The PDK used here is ASAP7 with modified .lib files: the timing, capacitance and power values were changed, while the .lef, .gds and wire RC files are unchanged. All results below are for the modified .lib, and differ from what the original PDK gives.

<file path="config.mk">
export PLATFORM = asap7
export DESIGN_NAME = cpu_rp2a03_apu_envelope_bank
export DESIGN_NICKNAME = d
export VERILOG_FILES = /design/src/rtl/cpu_rp2a03_apu_envelope_bank.sv
export SDC_FILE = /design/constraint.sdc
export NUM_CORES = 1
export LEC_CHECK = 0
export BC_NLDM_LIB_FILES = /design/modified/asap7sc7p5t_AO_RVT_FF_nldm_211120.lib /design/modified/asap7sc7p5t_INVBUF_RVT_FF_nldm_220122.lib /design/modified/asap7sc7p5t_OA_RVT_FF_nldm_211120.lib /design/modified/asap7sc7p5t_SIMPLE_RVT_FF_nldm_211120.lib /design/modified/asap7sc7p5t_SEQ_RVT_FF_nldm_220123.lib
export BUFFER_PORTS_ARGS = -buffer_cell BUFx4_ASAP7_75t_R
export CAP_MARGIN = 20
export CORE_ASPECT_RATIO = 2
export CORE_MARGIN = 1.5
export CORE_UTILIZATION = 46
export CORNER = BC
export CTS_CLUSTER_SIZE = 28
export DETAILED_ROUTE_END_ITERATION = 12
export PLACE_DENSITY = 0.65
export SLEW_MARGIN = 20
export SYNTH_ARGS = -nofsm -noshare
export SYNTH_HDL_FRONTEND = slang
export SYNTH_SLANG_ARGS = --single-unit
</file>
<file path="constraint.sdc">
# times in ps, capacitances in fF
create_clock -name clk_i -period 190 [get_ports clk_i]
set_input_delay 28.5 -clock clk_i [delete_from_list [all_inputs] [get_ports clk_i]]
set_output_delay 28.5 -clock clk_i [all_outputs]
set_load 3 [all_outputs]
</file>
<file path="src/rtl/cpu_rp2a03_apu_envelope_bank.sv">
// Multi-channel RP2A03 envelope generator bank.
// One instance serves every envelope-driven channel. Each channel keeps a start
// flag, a divider and a decay level, advanced by the shared quarter-frame tick.
// Optional feature macro: APU_ENVELOPE_DONE_STATUS_EN adds envelope_done_o, a
// registered per-channel "decayed to silence and will stay there" flag.
module cpu_rp2a03_apu_envelope_bank #(
  parameter int unsigned CH_NUM = 3,
  parameter int unsigned VOL_W  = 4
) (
  input  logic                    clk_i,
  input  logic                    rst_i,
  input  logic [CH_NUM-1:0]       length_counter_load_reg_wr_i,
  input  logic                    quarter_frame_i,
  input  logic [CH_NUM-1:0]       chan_en_i,
  input  logic [CH_NUM-1:0]       const_volume_i,
  input  logic [CH_NUM-1:0]       envelope_loop_i,
  input  logic [CH_NUM*VOL_W-1:0] volume_i,
  output logic [CH_NUM*VOL_W-1:0] envelope_level_o
`ifdef APU_ENVELOPE_DONE_STATUS_EN
  ,
  output logic [CH_NUM-1:0]       envelope_done_o
`endif
);

  localparam logic [VOL_W-1:0] DecayMax = '1;
  localparam logic [VOL_W-1:0] One      = VOL_W'(1);

  logic [CH_NUM-1:0]            start_q, start_d;
  logic [CH_NUM-1:0][VOL_W-1:0] div_q, div_d;
  logic [CH_NUM-1:0][VOL_W-1:0] decay_q, decay_d;
  logic [CH_NUM-1:0][VOL_W-1:0] vol;
  logic [CH_NUM-1:0][VOL_W-1:0] level;

  // Packed 2-D view of the flat volume bus: channel k is bits [k*VOL_W +: VOL_W].
  assign vol = volume_i;

  // Next-state for start flag, divider and decay level of every channel.
  always_comb begin
    start_d = start_q;
    div_d   = div_q;
    decay_d = decay_q;
    for (int unsigned k = 0; k < CH_NUM; k++) begin
      // A register write wins over a same-cycle tick and is accepted while frozen.
      if (length_counter_load_reg_wr_i[k]) begin
        start_d[k] = 1'b1;
      end else if (quarter_frame_i && chan_en_i[k]) begin
        start_d[k] = 1'b0;
      end

      if (quarter_frame_i && chan_en_i[k]) begin
        if (start_q[k]) begin
          decay_d[k] = DecayMax;
          div_d[k]   = vol[k];
        end else if (div_q[k] == '0) begin
          div_d[k] = vol[k];
          if (decay_q[k] != '0) begin
            decay_d[k] = decay_q[k] - One;
          end else if (envelope_loop_i[k]) begin
            decay_d[k] = DecayMax;
          end
        end else begin
          div_d[k] = div_q[k] - One;
        end
      end
    end
  end

  // State registers with synchronous reset.
  always_ff @(posedge clk_i) begin
    if (rst_i) begin
      start_q <= '0;
      div_q   <= '0;
      decay_q <= '0;
    end else begin
      start_q <= start_d;
      div_q   <= div_d;
      decay_q <= decay_d;
    end
  end

  // Output mux straight off registered state; constant volume bypasses decay.
  always_comb begin
    level = '0;
    for (int unsigned k = 0; k < CH_NUM; k++) begin
      if (!chan_en_i[k]) begin
        level[k] = '0;
      end else if (const_volume_i[k]) begin
        level[k] = vol[k];
      end else begin
        level[k] = decay_q[k];
      end
    end
  end

  assign envelope_level_o = level;

`ifdef APU_ENVELOPE_DONE_STATUS_EN
  logic [CH_NUM-1:0] done_q, done_d;

  // Channel is silent for good: no loop, no const, no pending start, decay at 0.
  always_comb begin
    done_d = '0;
    for (int unsigned k = 0; k < CH_NUM; k++) begin
      done_d[k] = chan_en_i[k] & ~envelope_loop_i[k] & ~const_volume_i[k] &
                  ~start_q[k] & (decay_q[k] == '0);
    end
  end

  // Done status register.
  always_ff @(posedge clk_i) begin
    if (rst_i) begin
      done_q <= '0;
    end else begin
      done_q <= done_d;
    end
  end

  assign envelope_done_o = done_q;
`endif

endmodule

</file>
<file path="asap7_excerpts/config.mk">
# Some lines of asap7/config.mk
# The design's config.mk overrides what is set with ?=.
export DONT_USE_CELLS          = *x1p*_ASAP7* *xp*_ASAP7*
export DONT_USE_CELLS          += SDF* ICG*
export PLACE_DENSITY ?= 0.60
export MIN_ROUTING_LAYER       ?= M2
export MIN_CLK_ROUTING_LAYER   ?= M4
export MAX_ROUTING_LAYER       ?= M7
</file>
<file path="asap7_excerpts/tech.lef">
# Some lines of asap7/lef/asap7_tech_1x_201209.lef
LAYER M2
  TYPE ROUTING ;
  DIRECTION HORIZONTAL ;
  WIDTH 0.018 ;
  PITCH 0.045 0.036 ;
END M2
LAYER M3
  TYPE ROUTING ;
  DIRECTION VERTICAL ;
  PITCH 0.036 ;
  WIDTH 0.018 ;
END M3
LAYER M4
  TYPE ROUTING ;
  DIRECTION HORIZONTAL ;
  PITCH 0.048 ;
  WIDTH 0.024 ;
END M4
LAYER M5
  TYPE ROUTING ;
  DIRECTION VERTICAL ;
  PITCH 0.048 ;
  WIDTH 0.024 ;
END M5
LAYER M6
  TYPE ROUTING ;
  DIRECTION HORIZONTAL ;
  PITCH 0.064 ;
  WIDTH 0.032 ;
END M6
LAYER M7
  TYPE ROUTING ;
  DIRECTION VERTICAL ;
  PITCH 0.064 ;
  WIDTH 0.032 ;
  TYPE ROUTING ;
  DIRECTION VERTICAL ;
END M7
# Some lines of asap7/lef/asap7sc7p5t_28_R_1x_220121a.lef
SITE asap7sc7p5t
  CLASS CORE ;
  SIZE 0.054 BY 0.270 ;
END asap7sc7p5t
</file>
<file path="asap7_excerpts/setRC.tcl">
# Some lines of asap7/setRC.tcl
# kohm/um and fF/um, for estimates until the routed wires are extracted.
set_layer_rc -layer M2 -resistance 4.62311E-02 -capacitance 1.84542E-01
set_layer_rc -layer M3 -resistance 3.63251E-02 -capacitance 1.53955E-01
set_layer_rc -layer M4 -resistance 2.03083E-02 -capacitance 1.89434E-01
set_layer_rc -layer M5 -resistance 1.93005E-02 -capacitance 1.71593E-01
set_layer_rc -layer M6 -resistance 1.18619E-02 -capacitance 1.76146E-01
set_layer_rc -layer M7 -resistance 1.25311E-02 -capacitance 1.47030E-01
set_wire_rc -signal -resistance 3.23151E-02 -capacitance 1.73323E-01
set_wire_rc -clock -resistance 5.13971E-02 -capacitance 1.44549E-01
</file>
<file path="asap7_excerpts/modified/cells.lib">
/* modified .lib: these are not the original PDK's values */
/* An excerpt, not the whole library; the values are the modified ones that the flow read. Cells:
   for some kinds of gate, the type with the most total area after synthesis of run 1. Some cells of
   the worst setup path after layout of run 1 are included. Delay tables are given for some arcs of
   that path, cut to the rows and columns near its slews and loads. The other tables are samples,
   cut to their first index points. Units and nominal conditions, the same in each file, are given
   once. Everything else is left out. */
/* /design/modified/asap7sc7p5t_AO_RVT_FF_nldm_211120.lib (modified) */
library (asap7sc7p5t_AO_RVT_FF_nldm_211120) {
  delay_model : table_lookup;
  capacitive_load_unit (1,ff);
  leakage_power_unit : "1pW";
  time_unit : "1ps";
  voltage_unit : "1V";
  nom_voltage : 0.77;
  lu_table_template (delay_template_7x7_x1) {
    variable_1 : input_net_transition;
    variable_2 : total_output_net_capacitance;
  }
  cell (AOI211x1_ASAP7_75t_R) {
    area : 0.17496;
    leakage_power () {
      value : 63.2415;
    }
    pin (Y) {
      direction : output;
      function : "(!A1 * !B * !C) + (!A2 * !B * !C)";
      timing () {
        related_pin : "A1";
        timing_sense : negative_unate;
        timing_type : combinational;
        cell_rise (delay_template_7x7_x1) {
          index_1 ("5, 10, 20");
          index_2 ("0.72, 1.44, 2.88");
          values ( \
            "8.76025, 11.2677, 16.2337", \
            "9.71643, 12.2354, 17.2094", \
            "11.1275, 13.8306, 18.8825" \
          );
        }
      }
    }
    pin (A1) {
      direction : input;
      capacitance : 0.998189;
      rise_capacitance : 0.988739;
      fall_capacitance : 0.998189;
    }
    pin (A2) {
      direction : input;
      capacitance : 1.08673;
      rise_capacitance : 1.06949;
      fall_capacitance : 1.08673;
    }
    pin (B) {
      direction : input;
      capacitance : 1.06283;
      rise_capacitance : 1.04505;
      fall_capacitance : 1.06283;
    }
    pin (C) {
      direction : input;
      capacitance : 1.15505;
      rise_capacitance : 1.15505;
      fall_capacitance : 1.15325;
    }
  }
}
/* /design/modified/asap7sc7p5t_INVBUF_RVT_FF_nldm_220122.lib (modified) */
library (asap7sc7p5t_INVBUF_RVT_FF_nldm_211120) {
  lu_table_template (delay_template_7x7_x1) {
    variable_1 : input_net_transition;
    variable_2 : total_output_net_capacitance;
  }
  cell (BUFx2_ASAP7_75t_R) {
    area : 0.0729;
    leakage_power () {
      value : 107.853;
    }
    pin (Y) {
      direction : output;
      function : "A";
    }
    pin (A) {
      direction : input;
      capacitance : 0.842481;
      rise_capacitance : 0.842481;
      fall_capacitance : 0.841991;
    }
  }
  cell (BUFx4_ASAP7_75t_R) {
    area : 0.10206;
    pin (Y) {
      direction : output;
      function : "A";
      timing () {
        related_pin : "A";
        timing_sense : positive_unate;
        timing_type : combinational;
        cell_fall (delay_template_7x7_x1) {
          index_1 ("5, 10");
          index_2 ("2.88, 5.76");
          values ( \
            "15.7263, 17.8553", \
            "16.9759, 19.144" \
          );
        }
      }
    }
    pin (A) {
      direction : input;
      capacitance : 0.84967;
      rise_capacitance : 0.84967;
      fall_capacitance : 0.848974;
    }
  }
  cell (INVx1_ASAP7_75t_R) {
    area : 0.04374;
    leakage_power () {
      value : 28.3761;
    }
    pin (Y) {
      direction : output;
      function : "!A";
      timing () {
        related_pin : "A";
        timing_sense : negative_unate;
        timing_type : combinational;
        cell_fall (delay_template_7x7_x1) {
          index_1 ("10, 20, 40");
          index_2 ("1.44, 2.88");
          values ( \
            "4.04772, 5.79855", \
            "5.1817, 7.32304", \
            "6.63852, 9.53409" \
          );
        }
      }
    }
    pin (A) {
      direction : input;
      capacitance : 0.854645;
      rise_capacitance : 0.854598;
      fall_capacitance : 0.854645;
    }
  }
}
/* /design/modified/asap7sc7p5t_OA_RVT_FF_nldm_211120.lib (modified) */
library (asap7sc7p5t_OA_RVT_FF_nldm_211120) {
  lu_table_template (delay_template_7x7_x1) {
    variable_1 : input_net_transition;
    variable_2 : total_output_net_capacitance;
  }
  power_lut_template (power_template_7x7_x1) {
    variable_1 : input_transition_time;
    variable_2 : total_output_net_capacitance;
  }
  cell (OA211x2_ASAP7_75t_R) {
    area : 0.11664;
    leakage_power () {
      value : 162.608;
    }
    pin (Y) {
      direction : output;
      function : "(A1 * B * C) + (A2 * B * C)";
      timing () {
        related_pin : "A1";
        timing_sense : positive_unate;
        timing_type : combinational;
        cell_fall (delay_template_7x7_x1) {
          index_1 ("5, 10, 20");
          index_2 ("1.44, 2.88");
          values ( \
            "17.8754, 20.1027", \
            "18.7056, 20.9438", \
            "20.4298, 22.6545" \
          );
        }
      }
      internal_power () {
        related_pin : "C";
        when : "(!A1 * A2 * B)";
        rise_power (power_template_7x7_x1) {
          index_1 ("5, 10, 20");
          index_2 ("1.44, 2.88");
          values ( \
            "0.278152, 0.285423", \
            "0.275572, 0.282598", \
            "0.272371, 0.278306" \
          );
        }
      }
    }
    pin (A1) {
      direction : input;
      capacitance : 0.687281;
      rise_capacitance : 0.681532;
      fall_capacitance : 0.687281;
    }
    pin (A2) {
      direction : input;
      capacitance : 0.724432;
      rise_capacitance : 0.723985;
      fall_capacitance : 0.724432;
    }
    pin (B) {
      direction : input;
      capacitance : 0.555012;
      rise_capacitance : 0.555012;
      fall_capacitance : 0.54647;
    }
    pin (C) {
      direction : input;
      capacitance : 0.568021;
      rise_capacitance : 0.568021;
      fall_capacitance : 0.55771;
    }
  }
}
/* /design/modified/asap7sc7p5t_SIMPLE_RVT_FF_nldm_211120.lib (modified) */
library (asap7sc7p5t_SIMPLE_RVT_FF_nldm_250407) {
  lu_table_template (delay_template_7x7) {
    variable_1 : input_net_transition;
    variable_2 : total_output_net_capacitance;
  }
  power_lut_template (power_template_7x7) {
    variable_1 : input_transition_time;
    variable_2 : total_output_net_capacitance;
  }
  cell (AND3x1_ASAP7_75t_R) {
    area : 0.08748;
    cell_leakage_power : 90.2752;
    leakage_power () {
      value : 90.2752;
    }
    pin (Y) {
      direction : output;
      function : "(A * B * C)";
      timing () {
        related_pin : "A";
        timing_sense : positive_unate;
        timing_type : combinational;
        cell_rise (delay_template_7x7) {
          index_1 ("5, 10");
          index_2 ("0.72, 1.44");
          values ( \
            "13.9499, 16.2171", \
            "15.062, 17.3167" \
          );
        }
      }
    }
    pin (A) {
      direction : input;
      capacitance : 0.875451;
      rise_capacitance : 0.874245;
      fall_capacitance : 0.875451;
    }
    pin (B) {
      direction : input;
      capacitance : 0.820679;
      rise_capacitance : 0.820679;
      fall_capacitance : 0.80571;
    }
    pin (C) {
      direction : input;
      capacitance : 0.864859;
      rise_capacitance : 0.864859;
      fall_capacitance : 0.848861;
    }
  }
  cell (NAND2x1_ASAP7_75t_R) {
    area : 0.08748;
    cell_leakage_power : 62.0694;
    leakage_power () {
      value : 62.0694;
    }
    pin (Y) {
      direction : output;
      function : "(!A) + (!B)";
      timing () {
        related_pin : "A";
        timing_sense : negative_unate;
        timing_type : combinational;
        cell_rise (delay_template_7x7) {
          index_1 ("5, 10, 20");
          index_2 ("0.72, 1.44, 2.88");
          values ( \
            "3.87747, 4.8786, 6.82465", \
            "4.69699, 5.7041, 7.6634", \
            "6.14715, 7.34545, 9.382" \
          );
        }
      }
      internal_power () {
        related_pin : "B";
        rise_power (power_template_7x7) {
          index_1 ("5, 10");
          index_2 ("0.72, 1.44, 2.88");
          values ( \
            "0.183884, 0.201045, 0.216747", \
            "0.167713, 0.182602, 0.19992" \
          );
        }
      }
    }
    pin (A) {
      direction : input;
      capacitance : 1.06819;
      rise_capacitance : 1.06819;
      fall_capacitance : 1.03486;
    }
    pin (B) {
      direction : input;
      capacitance : 1.06974;
      rise_capacitance : 1.06815;
      fall_capacitance : 1.06974;
    }
  }
  cell (NOR2x1_ASAP7_75t_R) {
    area : 0.08748;
    cell_leakage_power : 50.4602;
    leakage_power () {
      value : 50.4602;
    }
    pin (Y) {
      direction : output;
      function : "(!A * !B)";
      timing () {
        related_pin : "A";
        timing_sense : negative_unate;
        timing_type : combinational;
        cell_rise (delay_template_7x7) {
          index_1 ("5, 10");
          index_2 ("0.72, 1.44, 2.88");
          values ( \
            "6.58985, 8.42458, 12.0131", \
            "7.77353, 9.66682, 13.2732" \
          );
        }
      }
    }
    pin (A) {
      direction : input;
      capacitance : 1.60148;
      rise_capacitance : 1.54754;
      fall_capacitance : 1.60148;
    }
    pin (B) {
      direction : input;
      capacitance : 1.62316;
      rise_capacitance : 1.62316;
      fall_capacitance : 1.62028;
    }
  }
  cell (OR4x1_ASAP7_75t_R) {
    area : 0.10206;
    cell_leakage_power : 57.3637;
    leakage_power () {
      value : 57.3637;
    }
    pin (Y) {
      direction : output;
      function : "(A) + (B) + (C) + (D)";
      timing () {
        related_pin : "A";
        timing_sense : positive_unate;
        timing_type : combinational;
        cell_rise (delay_template_7x7) {
          index_1 ("5, 10, 20");
          index_2 ("0.72, 1.44");
          values ( \
            "8.65943, 10.4474", \
            "9.89671, 11.6868", \
            "11.6023, 13.428" \
          );
        }
      }
    }
    pin (A) {
      direction : input;
      capacitance : 0.7489;
      rise_capacitance : 0.7489;
      fall_capacitance : 0.747133;
    }
    pin (B) {
      direction : input;
      capacitance : 0.699555;
      rise_capacitance : 0.686444;
      fall_capacitance : 0.699555;
    }
    pin (C) {
      direction : input;
      capacitance : 0.698061;
      rise_capacitance : 0.683619;
      fall_capacitance : 0.698061;
    }
    pin (D) {
      direction : input;
      capacitance : 0.718705;
      rise_capacitance : 0.703004;
      fall_capacitance : 0.718705;
    }
  }
  cell (XNOR2x2_ASAP7_75t_R) {
    area : 0.16038;
    cell_leakage_power : 149.734;
    leakage_power () {
      value : 149.734;
    }
    pin (Y) {
      direction : output;
      function : "(A * B) + (!A * !B)";
      timing () {
        related_pin : "A";
        timing_sense : non_unate;
        timing_type : combinational;
        cell_rise (delay_template_7x7) {
          index_1 ("5, 10");
          index_2 ("1.44, 2.88");
          values ( \
            "17.2103, 19.0922", \
            "18.1693, 20.0557" \
          );
        }
      }
    }
    pin (A) {
      direction : input;
      capacitance : 1.12553;
      rise_capacitance : 1.11886;
      fall_capacitance : 1.12553;
    }
    pin (B) {
      direction : input;
      capacitance : 1.05491;
      rise_capacitance : 1.05491;
      fall_capacitance : 0.954946;
    }
  }
}
/* /design/modified/asap7sc7p5t_SEQ_RVT_FF_nldm_220123.lib (modified) */
library (asap7sc7p5t_SEQ_RVT_FF_nldm_220123) {
  lu_table_template (delay_template_7x7) {
    variable_1 : input_net_transition;
    variable_2 : total_output_net_capacitance;
  }
  power_lut_template (passive_power_template_7x1) {
    variable_1 : input_transition_time;
  }
  cell (DFFHQNx1_ASAP7_75t_R) {
    area : 0.2916;
    leakage_power () {
      value : 179.331;
    }
    pin (QN) {
      direction : output;
      function : "IQN";
      timing () {
        related_pin : "CLK";
        timing_sense : non_unate;
        timing_type : rising_edge;
        cell_rise (delay_template_7x7) {
          index_1 ("20, 40, 80");
          index_2 ("5.76, 11.52");
          values ( \
            "29.5681, 38.0253", \
            "31.5338, 39.9909", \
            "34.0917, 42.5434" \
          );
        }
      }
    }
    pin (CLK) {
      direction : input;
      capacitance : 0.595091;
      rise_capacitance : 0.589892;
      fall_capacitance : 0.595091;
      internal_power () {
        when : "(!D * !QN)";
        fall_power (passive_power_template_7x1) {
          index_1 ("5, 10");
          values ( \
            "0.781034, 0.774729" \
          );
        }
      }
    }
    pin (D) {
      direction : input;
      capacitance : 0.708339;
      rise_capacitance : 0.708339;
      fall_capacitance : 0.705952;
    }
    ff (IQN,IQNN) {
      clocked_on : "CLK";
      next_state : "!D";
    }
  }
}
</file>
Results with the modified .lib:
Yosys cells after proc, flatten, opt, wreduce, memory -nomap -nowiden
Cells that the tools add are included.

Flip-flop bits (word level): 27. Output and inout port bits: 12. Logic and storage cells: 66.

$add $sub $neg: 6. Mux-type cells: 30. Reductions and logical operators: 21.

Operators with widths (count): $mux W4 (24); $sub A4 B1 Y4 const B (6); $logic_not A4 Y1 (3); $reduce_bool A2 Y1 (6); $reduce_bool A4 Y1 (3); $reduce_and A3 Y1 (3); $reduce_bool A3 Y1 (3); $mux W1 (6); $logic_and A1 B1 Y1 (3).

Longest topological paths before layout
Gate-level depths: netlist of run 1.

Depth in word-level cells: 4. Mapped depth: 5. Gate-level depth less buffers: 4.

Least setup slack after synthesis of run 1
No wires, ideal clock.

Path kind: reg2reg. Start point: register div_q[4] in the netlist's numbering. End point: register decay_q[6] in the netlist's numbering. Setup time: 6.7 ps. Arrival time: 111.8 ps. Required time: 183.3 ps. Path slack: 71.4 ps. Stages on the path, launching flop included: 5. Cells stage by stage: DFFHQNx1 -> AND4x2 -> OA31x2 -> AND5x2 -> AOI211x1.

Cells in the longest elaborated chain, start to end: 3.

Ends and longest elaborated chain: start: declaration (line 29) `logic [CH_NUM-1:0][VOL_W-1:0] div_q, div_d;`; start signal: assignment (line 76) `div_q <= div_d;`; $logic_not A4 Y1 (line 54) `end else if (div_q[k] == '0) begin`; $reduce_bool A2 Y1 (no line); $reduce_and A3 Y1 (no line); end signal: assignment (line 77) `decay_q <= decay_d;`; end: declaration (line 30) `logic [CH_NUM-1:0][VOL_W-1:0] decay_q, decay_d;`.

No other way between the ends. A chain may end at the register's enable or synchronous reset.

Worst setup path in the final report of run 1
Start point: register decay_q[4] in the netlist's numbering. End point: output envelope_level_o[4].

Cells in the longest elaborated chain, start to end: 2.

Ends and longest elaborated chain: $mux W4 (line 87) `end else if (const_volume_i[k]) begin`; $mux W4 (line 85) `if (!chan_en_i[k]) begin`; end: declaration (line 18) `output logic [CH_NUM*VOL_W-1:0] envelope_level_o`.

No other way between the ends.

The excerpt's cells in the synthesized netlist of run 1
Cells by type: DFFHQNx1 (count 27, area of all instances 7.873 um^2); OA211x2 (count 20, area of all instances 2.333 um^2); NAND2x1 (count 24, area of all instances 2.100 um^2); AOI211x1 (count 9, area of all instances 1.575 um^2); INVx1 (count 32, area of all instances 1.400 um^2); AND3x1 (count 14, area of all instances 1.225 um^2); NOR2x1 (count 7, area of all instances 0.612 um^2); OR4x1 (count 4, area of all instances 0.408 um^2); BUFx2 (count 3, area of all instances 0.219 um^2); XNOR2x2 (count 1, area of all instances 0.160 um^2); other types (22) (count 80, area of all instances 8.792 um^2); total (count 221, area of all instances 26.696 um^2).

Slew, load and delay along the final worst setup path of run 1
Extracted parasitics: loads include the wires, and delays are computed at the effective capacitance, not at the whole load.

Path kind: reg2out. Clock arrival at the launching flip-flop: 33.4 ps.

Arc by arc: DFFHQNx1 (pins CLK -> QN, edge in and out rise -> rise, input wire delay 0.0 ps, input transition 30.6 ps, fanout 7, output load 7.95 fF, cell delay 33.5 ps, output arrival 66.9 ps); INVx1 (pins A -> Y, edge in and out rise -> fall, input wire delay 0.5 ps, input transition 29.9 ps, fanout 2, output load 1.64 fF, cell delay 6.2 ps, output arrival 73.7 ps); OA211x2 (pins A1 -> Y, edge in and out fall -> fall, input wire delay 0.1 ps, input transition 7.8 ps, fanout 1, output load 1.23 fF, cell delay 18.0 ps, output arrival 91.7 ps); BUFx4 (pins A -> Y, edge in and out fall -> fall, input wire delay 0.1 ps, input transition 8.5 ps, fanout 1, output load 3.21 fF, cell delay 16.7 ps, output arrival 108.6 ps).

Arrival time: 108.9 ps. Required time: 161.5 ps. Path slack: 52.6 ps.

Results with the modified .lib:
==> results.cfg, run 1 <==
[yosys]
yosysMostFrequentCell = INVx1
synth_top_cells_by_count = INVx1 (32), DFFHQNx1 (27), NAND2x1 (24), OA211x2 (20), OA21x2 (17)
synth_cells = 221
ys_seq_area_share_pct = 29.5
syn-num-nets = 248
synth_compound_area_share_pct = 35.7
yosys.area.top_type = DFFHQNx1
synth-async-reset-ratio_pct = 0
yosys-top-cells-area = DFFHQNx1 (29%), OA211x2 (8.7%), NAND2x1 (7.9%)
avgSynthCellArea_um2 = 0.121
synth_xor_area_share_pct = 0.601
ys_ff_latch = 27
yosys_warnings = 1
synth_ff_type = DFFHQNx1
synthAdderAreaFrac_pct = 0
yosys.area_share.simple_pct = 27.3
netlist_area_um2 = 26.7
netlist-cell-type-count = 32
yosys.area.top_type_share_pct = 29.5
synth_comb_area_leader = compound AO/OA/AOI/OAI gates

[cells_and_area]
stdcell_area_um2 = 32.8
drive_above_1_share_pct = 38.6
finalNetCount = 287
area_growth_syn_to_layout_pct = 22.8
fillers = 328
multi_input_area_um2 = 17.0
diodes = 0
regArea_um2 = 7.87

[timing]
rsz0062_at_grt = no
fin_ws_ps = 52.6
relSlewSlack_pct = 81.9
timing.hold.ws_ps = 12.3
setup_viol = 0
drv_slew = 0
hold_viol = 0
timing.final.crit_share_pct = 72.3
fin_crit_ps = 137
fmax_mhz = 7280
finClkSkew_ps = 2.89
tns_ps = 0
worst_pin_slew_ps = 58.1

[floorplan]
die_area_um2 = 115
ios = 39
placementRows = 39
start_util_pct = 47.4
coreArea_um2 = 56.3
die_w_um = 8.39
die_h_um = 13.8

[power]
power.total_uw = 566
p_clk_share_pct = 16.5
swShare_pct = 37.6
internal_power_uw = 353
combPwrFrac_pct = 32.7
p_per_area_nw_per_um2 = 17300
max-vdd-ir-drop_uv = 7550
pwr-share-seq_pct = 50.8
p_switching_uw = 213
leakage_uw = 0.0233

[routing]
post_drt_wl_per_cell_um = 1.79
drt_iter0_drc = 44
post_drt_via_cell_ratio = 6.15
dr.pass1.iters = 3
ant_nets = 0
drc = 0
wirelength_um = 604
routed-via-count = 2072

[critical_path]
path_max_fanout = 7
required_ps = 162
critPathKind = flop to output port
start_kind = flop
slowest_delay_ps = 34
crit_family = flip-flops
cp-end-kind = output port
path_cells = INVx1, OA211x2, BUFx4
critPathBufInv = 2
critPathArrivalTime_ps = 109
slowest_stage = DFFHQNx1

[clock_network]
htreeDepth = 1
cts_tree = done
insertion_delay_ps = 34
cts_hold_buf = 0
cts_num_sinks = 27
cts-buffers-inserted = 3
path_clk_slew_ps = 31
cts.root.buffer_cell = BUFx2
cts_resized = 0
postCtsSetupBuffers = 0
clockBufferDepth = 2

[placement]
dp_hpwl_um = 492
post-place-ws_ps = 56.0
numPortBuffers = 38
dpl_cell_area_um2 = 32.5
gp_congestion = 0.528

[global_route]
track_usage_pct = 6.50
grt_remaining_overflow = 0
grt_max_degree = 16
grt_pass1_vias = 2050
grt_pass1_wl_um = 958

[outcome]
status = complete, no violations

[hold_path]
hp-class = primary input to flop

[run]
drv_cap = 0
worst reg2reg max path, stage delays in order (launching register included):
cell and delay, ps:
DFFHQNx1 44, INVx1 17, AOI21x1 28, NOR2x1 24
AOI221x1 15
per-stage QoR:
stage	utilization, %	cells
3_5_place_dp	57.7	333
5_1_grt	58.2	337
4_1_cts	58.2	337
3_3_place_gp	57.7	333
2_1_floorplan	-	221
6_report	58.2	337
final timing paths:
| kind | end | startpoint | slack, ps | cells past startpoint |
|---|---|---|---|---|
| setup / recovery | envelope_level_o[4] | decay_q[4] | 53 | 3 |
| setup reg to reg | decay_q[11] | start_q[2] | 58 | 4 |
| hold reg to reg | decay_q[11] | decay_q[11] | 30 | 1 |
| hold / removal | start_q[1] | length_counter_load_reg_wr_i[1] | 12 | 2 |
layout by cell type, fill, tap and decap left out, drive strengths merged:
cell type  netlist  layout
AO221            1       1
OR5              1       1
XNOR2            1       1
OR4              5       5
AND3            14      14
AND4             5       5
OR3              5       5
NOR2             7       7
OA211           20      20
DFFHQN          27      27
AO22             1       1
OA21            17      17
AO32             1       1
INV             33      33
AO21            14      14
AND2            13      13
NAND3            1       1
OA22             1       1
AOI221           3       3
BUF              4      42
AOI21            6       6
NAND2           24      24
AND5             2       2
OA31             1       1
AOI211           9       9
OAI21            5       5
power by group through the flow:
stage | sequential [uW] | combinational (uW) | clock (uW)
after CTS | 287 | 185 | 95.6
final | 287 | 185 | 93.5
after global placement | 296 | 185 | 0
after detailed placement | 296 | 185 | 0
after floorplan | 288 | 150 | 0
after global routing | 289 | 194 | 100
per-layer routing:
metal	up-vias	global-route usage [%]	routed length [um]
M7	-	0	0
M6	0	0	0
M5	0	2.69	27
M4	24	1.27	25
M3	65	15.5	347
M2	1112	11.4	203
M1	871	-	-
flip-flops by register name (all words and copies together) (netlist names):
name	cells
decay_q	12
div_q	12
start_q	3
layout make-up:
| type | count | share of cell area [%] |
|---|---|---|
| multi-input combinational | 157 | 51.8 |
| tap | 78 | 6.94 |
| timing repair buffer | 38 | 11.8 |
| clock buffer | 4 | 0.890 |
| sequential | 27 | 24.0 |
| inverter | 33 | 4.54 |
cells by family after synthesis:
group / Yosys count
xor+xnor: 1
flops: 27
compound gates: 79
simple gates: 77
buf+inv: 37
Power figures use the tool's default switching activity.
==> run 2, diff against run 1 <==
Settings changed: ABC_AREA set to 1, PLACE_DENSITY 0.65 to 0.66.
Clock period 190 ps to 120 ps, I/O delays scaled along.
Results with the modified .lib:
==> results.cfg, run 2 <==
[clock_network]
cts_tree = done
cts.root.buffer_cell = BUFx4
insertion_delay_ps = 36
htreeDepth = 1
cts-buffers-inserted = 3
path_clk_slew_ps = 21
cts_num_sinks = 27
clockBufferDepth = 2

[timing]
fin_ws_ps = -4.01
worst_pin_slew_ps = 56.5
drv_slew = 0
fmax_mhz = 8060
hold_viol = 0
finClkSkew_ps = 1.79
relSlewSlack_pct = 82.3
timing.final.crit_share_pct = 103
setup_viol = 12
rsz0062_at_grt = yes
fin_crit_ps = 124

[yosys]
avgSynthCellArea_um2 = 0.0992
synth_cells = 370
synth_top_cells_by_count = NAND2x1 (132), INVx1 (104), NAND3x1 (39), AO21x1 (37), DFFHQNx1 (27)
syn-num-nets = 397
synth_compound_area_share_pct = 9.77
yosysMostFrequentCell = NAND2x1
ys_ff_latch = 27
synth-async-reset-ratio_pct = 0
yosys_warnings = 1
yosys-top-cells-area = NAND2x1 (31%), DFFHQNx1 (21%), NAND3x1 (17%)
ys_seq_area_share_pct = 21.5
netlist-cell-type-count = 12
yosys.area.top_type_share_pct = 31.5
synth_xor_area_share_pct = 0
synth_comb_area_leader = simple AND/OR/NAND/NOR gates
synth_ff_type = DFFHQNx1
yosys.area.top_type = NAND2x1
netlist_area_um2 = 36.7
synthAdderAreaFrac_pct = 0
yosys.area_share.simple_pct = 51.7

[power]
p_per_area_nw_per_um2 = 23800
leakage_uw = 0.0289
max-vdd-ir-drop_uv = 5270

[cells_and_area]
diodes = 0
area_growth_syn_to_layout_pct = 20.8
final_common_cell = NAND2x1
drive_above_1_share_pct = 20.2
final_cell_mix = NAND2x1 (132), INVx1 (104), NAND3x1 (39)
fin_util_pct = 57.0
top_regs = decay_q (12), div_q (12), start_q (3)
multi_input_area_um2 = 22.6
finalNetCount = 449
regArea_um2 = 7.96
fillers = 479

[outcome]
status = finished with violations
violations = setup timing

[floorplan]
die_area_um2 = 146
die_h_um = 15.6
ios = 39
coreArea_um2 = 77.8
placementRows = 46
start_util_pct = 47.2
die_w_um = 9.32

[routing]
post_drt_wl_per_cell_um = 1.28
post_drt_via_cell_ratio = 5.04
wirelength_um = 655
routed-via-count = 2584
drc = 0
dr.pass1.iters = 3
ant_nets = 0
drt_iter0_drc = 25

[hold_path]
hp-class = primary input to flop
hold_start = volume_i[7]
holdPathStages = 5
whs_endpoint = div_q[7]

[global_route]
track_usage_pct = 5.89
grt_pass1_wl_um = 1120
grt_max_degree = 15
grt_pass1_vias = 2649
grt_remaining_overflow = 0

[run]
drv_cap = 0

[critical_path]
cp-end-kind = output port
r2r_end = decay_q[9]
start_kind = flop
r2r_start = start_q[2]
required_ps = 102
reg2reg_depth = 8
r2r_slack_ps = 25
critPathArrivalTime_ps = 106
path_max_fanout = 3
critPathKind = flop to output port

[placement]
gp_congestion = 0.531
post-place-ws_ps = 15.5
numPortBuffers = 38
dp_hpwl_um = 554
-- run 2: changes by cell type after synthesis, sizes merged, moves of 14 or more --
cell and change:
NAND2 +116, INV +86, NAND3 +38, AO21 +23
OA211 -20, OA21 -17, AND3 -14
-- run 2: cell families (layout without fill, tap and decap cells) --
family / Yosys count / after routing
buf+inv: 124 / 175
flops: 27 / 27
simple gates: 179 / 179
compound gates: 40 / 40
-- run 2: worst max-delay path by stage --
stage,from,endpoint,cells after the start
after CTS,decay_q[3],envelope_level_o[3],4
after floorplan,start_q[2],decay_q[10],9
after detailed placement,const_volume_i[0],envelope_level_o[1],6
final,decay_q[3],envelope_level_o[3],4
after global placement,const_volume_i[0],envelope_level_o[3],6
after global routing,decay_q[3],envelope_level_o[3],4
-- run 2: stage by stage --
step / instance area (um^2) / cells / TNS [ps] / hold slack [ps] / power (uW)
6_report: 44.3 / 513 / -29.3 / 1.06 / 1050
5_1_grt: 44.3 / 513 / -65.3 / 0.985 / 1090
4_1_cts: 44.3 / 512 / -37.6 / 0.384 / 1060
3_5_place_dp: 42.6 / 497 / 0 / 28.8 / 881
3_3_place_gp: 42.6 / 497 / 0 / 28.6 / 878
2_1_floorplan: 36.7 / 370 / 0 / 23.0 / 815
-- run 2: final cells by class --
cell class / count / area share, %
flip-flops and latches: 27 / 18.0
inverters: 119 / 12.4
multi-input cells: 219 / 50.9
clock buffers: 4 / 0.855
well taps: 92 / 6.05
repair buffers: 52 / 11.9
-- run 2: timing repair --
item                                    4_1_cts  5_1_grt
pin swaps                                    12       12
gates resized for setup                      18        0
endpoints found under the setup margin       12       12
gates cloned                                  0        0
setup buffers                                11        0
hold endpoints to repair                      0        1
hold buffers                                  0        1
-- run 2: per-layer routing --
layer  vias to the layer above  track usage (%)  wire [um]  part of all wire (%)
M6                           0                0          0                     0
M1                        1166                -          -                     -
M4                          24             1.23         24                   3.7
M7                           -                0          0                     0
M2                        1336             9.44        203                    31
M3                          58             14.9        395                    60
M5                           0             2.38         31                   4.7
-- run 2: report_power, final --
| group | total [uW] | leakage, uW | switching (uW) | internal [uW] |
|---|---|---|---|---|
| sequential | 440 | 0.00553 | 36.7 | 403 |
| clock | 167 | 0.000337 | 122 | 44.5 |
| combinational | 447 | 0.0230 | 300 | 147 |
-- run 2: critical path, stage by stage, from the launching register on --
cell and delay (ps):
DFFHQNx1 24, AO21x1 15, AO21x1 15, INVx1 4
BUFx4f 11
==> run 3, diff against run 2 <==
Settings changed: CORE_UTILIZATION 46 to 53, PLACE_DENSITY 0.66 to 0.75.
Results with the modified .lib:
==> results.cfg, run 3 (synthesis results as in run 2) <==
[outcome]
status = finished with violations
violations = setup timing

[critical_path]
start_kind = flop
reg2reg_depth = 11
path_max_fanout = 2
cp-end-kind = output port
critPathArrivalTime_ps = 104
critPathKind = flop to output port
required_ps = 102

[timing]
timing.final.crit_share_pct = 102
rsz0062_at_grt = yes
relSlewSlack_pct = 82.4
fmax_mhz = 8190
finClkSkew_ps = 2.63
fin_crit_ps = 122
setup_viol = 10
timing.hold.ws_ps = 1.63
hold_viol = 0
drv_slew = 0
worst_pin_slew_ps = 56.3
fin_ws_ps = -2.10

[placement]
post-place-ws_ps = 15.6
numPortBuffers = 38
placedCellCount = 491
dpl_cell_area_um2 = 42.5
dp_hpwl_um = 541
gp_congestion = 0.522

[clock_network]
cts-buffers-inserted = 3
cts_tree = done
cts_num_sinks = 27
cts.root.buffer_cell = BUFx4
insertion_delay_ps = 36
htreeDepth = 1
path_clk_slew_ps = 20
clockBufferDepth = 2

[cells_and_area]
final_common_cell = NAND2x1
area_growth_syn_to_layout_pct = 20.6
top_regs = decay_q (12), div_q (12), start_q (3)
fin_util_pct = 65.4
final_cell_count_no_fill = 508
stdcell_area_um2 = 44.3
final_cell_mix = NAND2x1 (132), INVx1 (104), NAND3x1 (39)
fillers = 417
diodes = 0
finalNetCount = 450
drive_above_1_share_pct = 20.1

[hold_path]
holdPathStages = 5
hp-class = primary input to flop

[floorplan]
placementRows = 43
ios = 39
start_util_pct = 54.2
die_h_um = 14.8
die_w_um = 8.88
die_area_um2 = 131
coreArea_um2 = 67.7

[routing]
dr.pass1.iters = 3
post_drt_wl_per_cell_um = 1.29
drt_iter0_drc = 53
wirelength_um = 653
ant_nets = 0
routed-via-count = 2609
post_drt_via_cell_ratio = 5.14
drc = 0

[run]
drv_cap = 0

[global_route]
grt_remaining_overflow = 0
grt_pass1_vias = 2733
grt_max_degree = 15
busiest_layer = M3
grt_pass1_wl_um = 1100
track_usage_pct = 6.50
grtUsagem4_pct = 1.29
gr-usage-m2_pct = 9.77
m3_usage_pct = 16.8

[power]
p_switching_uw = 458
internal_power_uw = 596
p_clk_share_pct = 15.7
swShare_pct = 43.5
combPwrFrac_pct = 42.6
leakage_uw = 0.0290
pwr-share-seq_pct = 41.7
max-vdd-ir-drop_uv = 14700
p_per_area_nw_per_um2 = 23800
## run 3: repair_timing
item	CTS	global route
hold endpoints to repair	1	0
resized for setup	17	1
setup buffers	11	1
pin swaps	12	12
setup endpoints to repair	12	12
hold buffers	1	0
## run 3: power groups by stage
stage,clock (uW),sequential (uW),combinational [uW]
2_1_floorplan,0,446,369
3_3_place_gp,0,462,415
3_5_place_dp,0,462,419
4_1_cts,170,440,450
5_1_grt,179,441,474
6_report,165,440,450
## run 3: final cells by class
class	count	area, um^2	share of cell area, %
clock buffer	4	0.379	0.857
inverter	119	5.48	12.4
multi-input combinational	219	22.6	51.0
timing repair buffer	53	5.38	12.2
tap	86	2.51	5.67
sequential	27	7.95	18.0
## run 3: final timing paths
kind                 from                  end  slack (ps)
min          volume_i[10]            div_q[10]           2
min reg2reg      div_q[5]             div_q[5]          29
max            decay_q[4]  envelope_level_o[4]          -2
max reg2reg    decay_q[5]           decay_q[4]          23
## run 3: metrics by stage
stage / total power, uW / TNS [ps]
2_1_floorplan: 815 / 0
3_3_place_gp: 877 / 0
3_5_place_dp: 881 / 0
4_1_cts: 1060 / -31.4
5_1_grt: 1090 / -54.0
6_report: 1050 / -14.2
## run 3: critical path, stage by stage, from the launching register on
cell and delay [ps]:
DFFHQNx2 24, AO21x1 14, AO21x1 14, INVx1 4
BUFx4f 11
## run 3: metal layers
metal / wire length (um) / vias up
M1: - / 1168
M2: 189 / 1343
M3: 392 / 75
M4: 35 / 23
M5: 35 / 0
M6: 0 / 0
M7: 0 / -
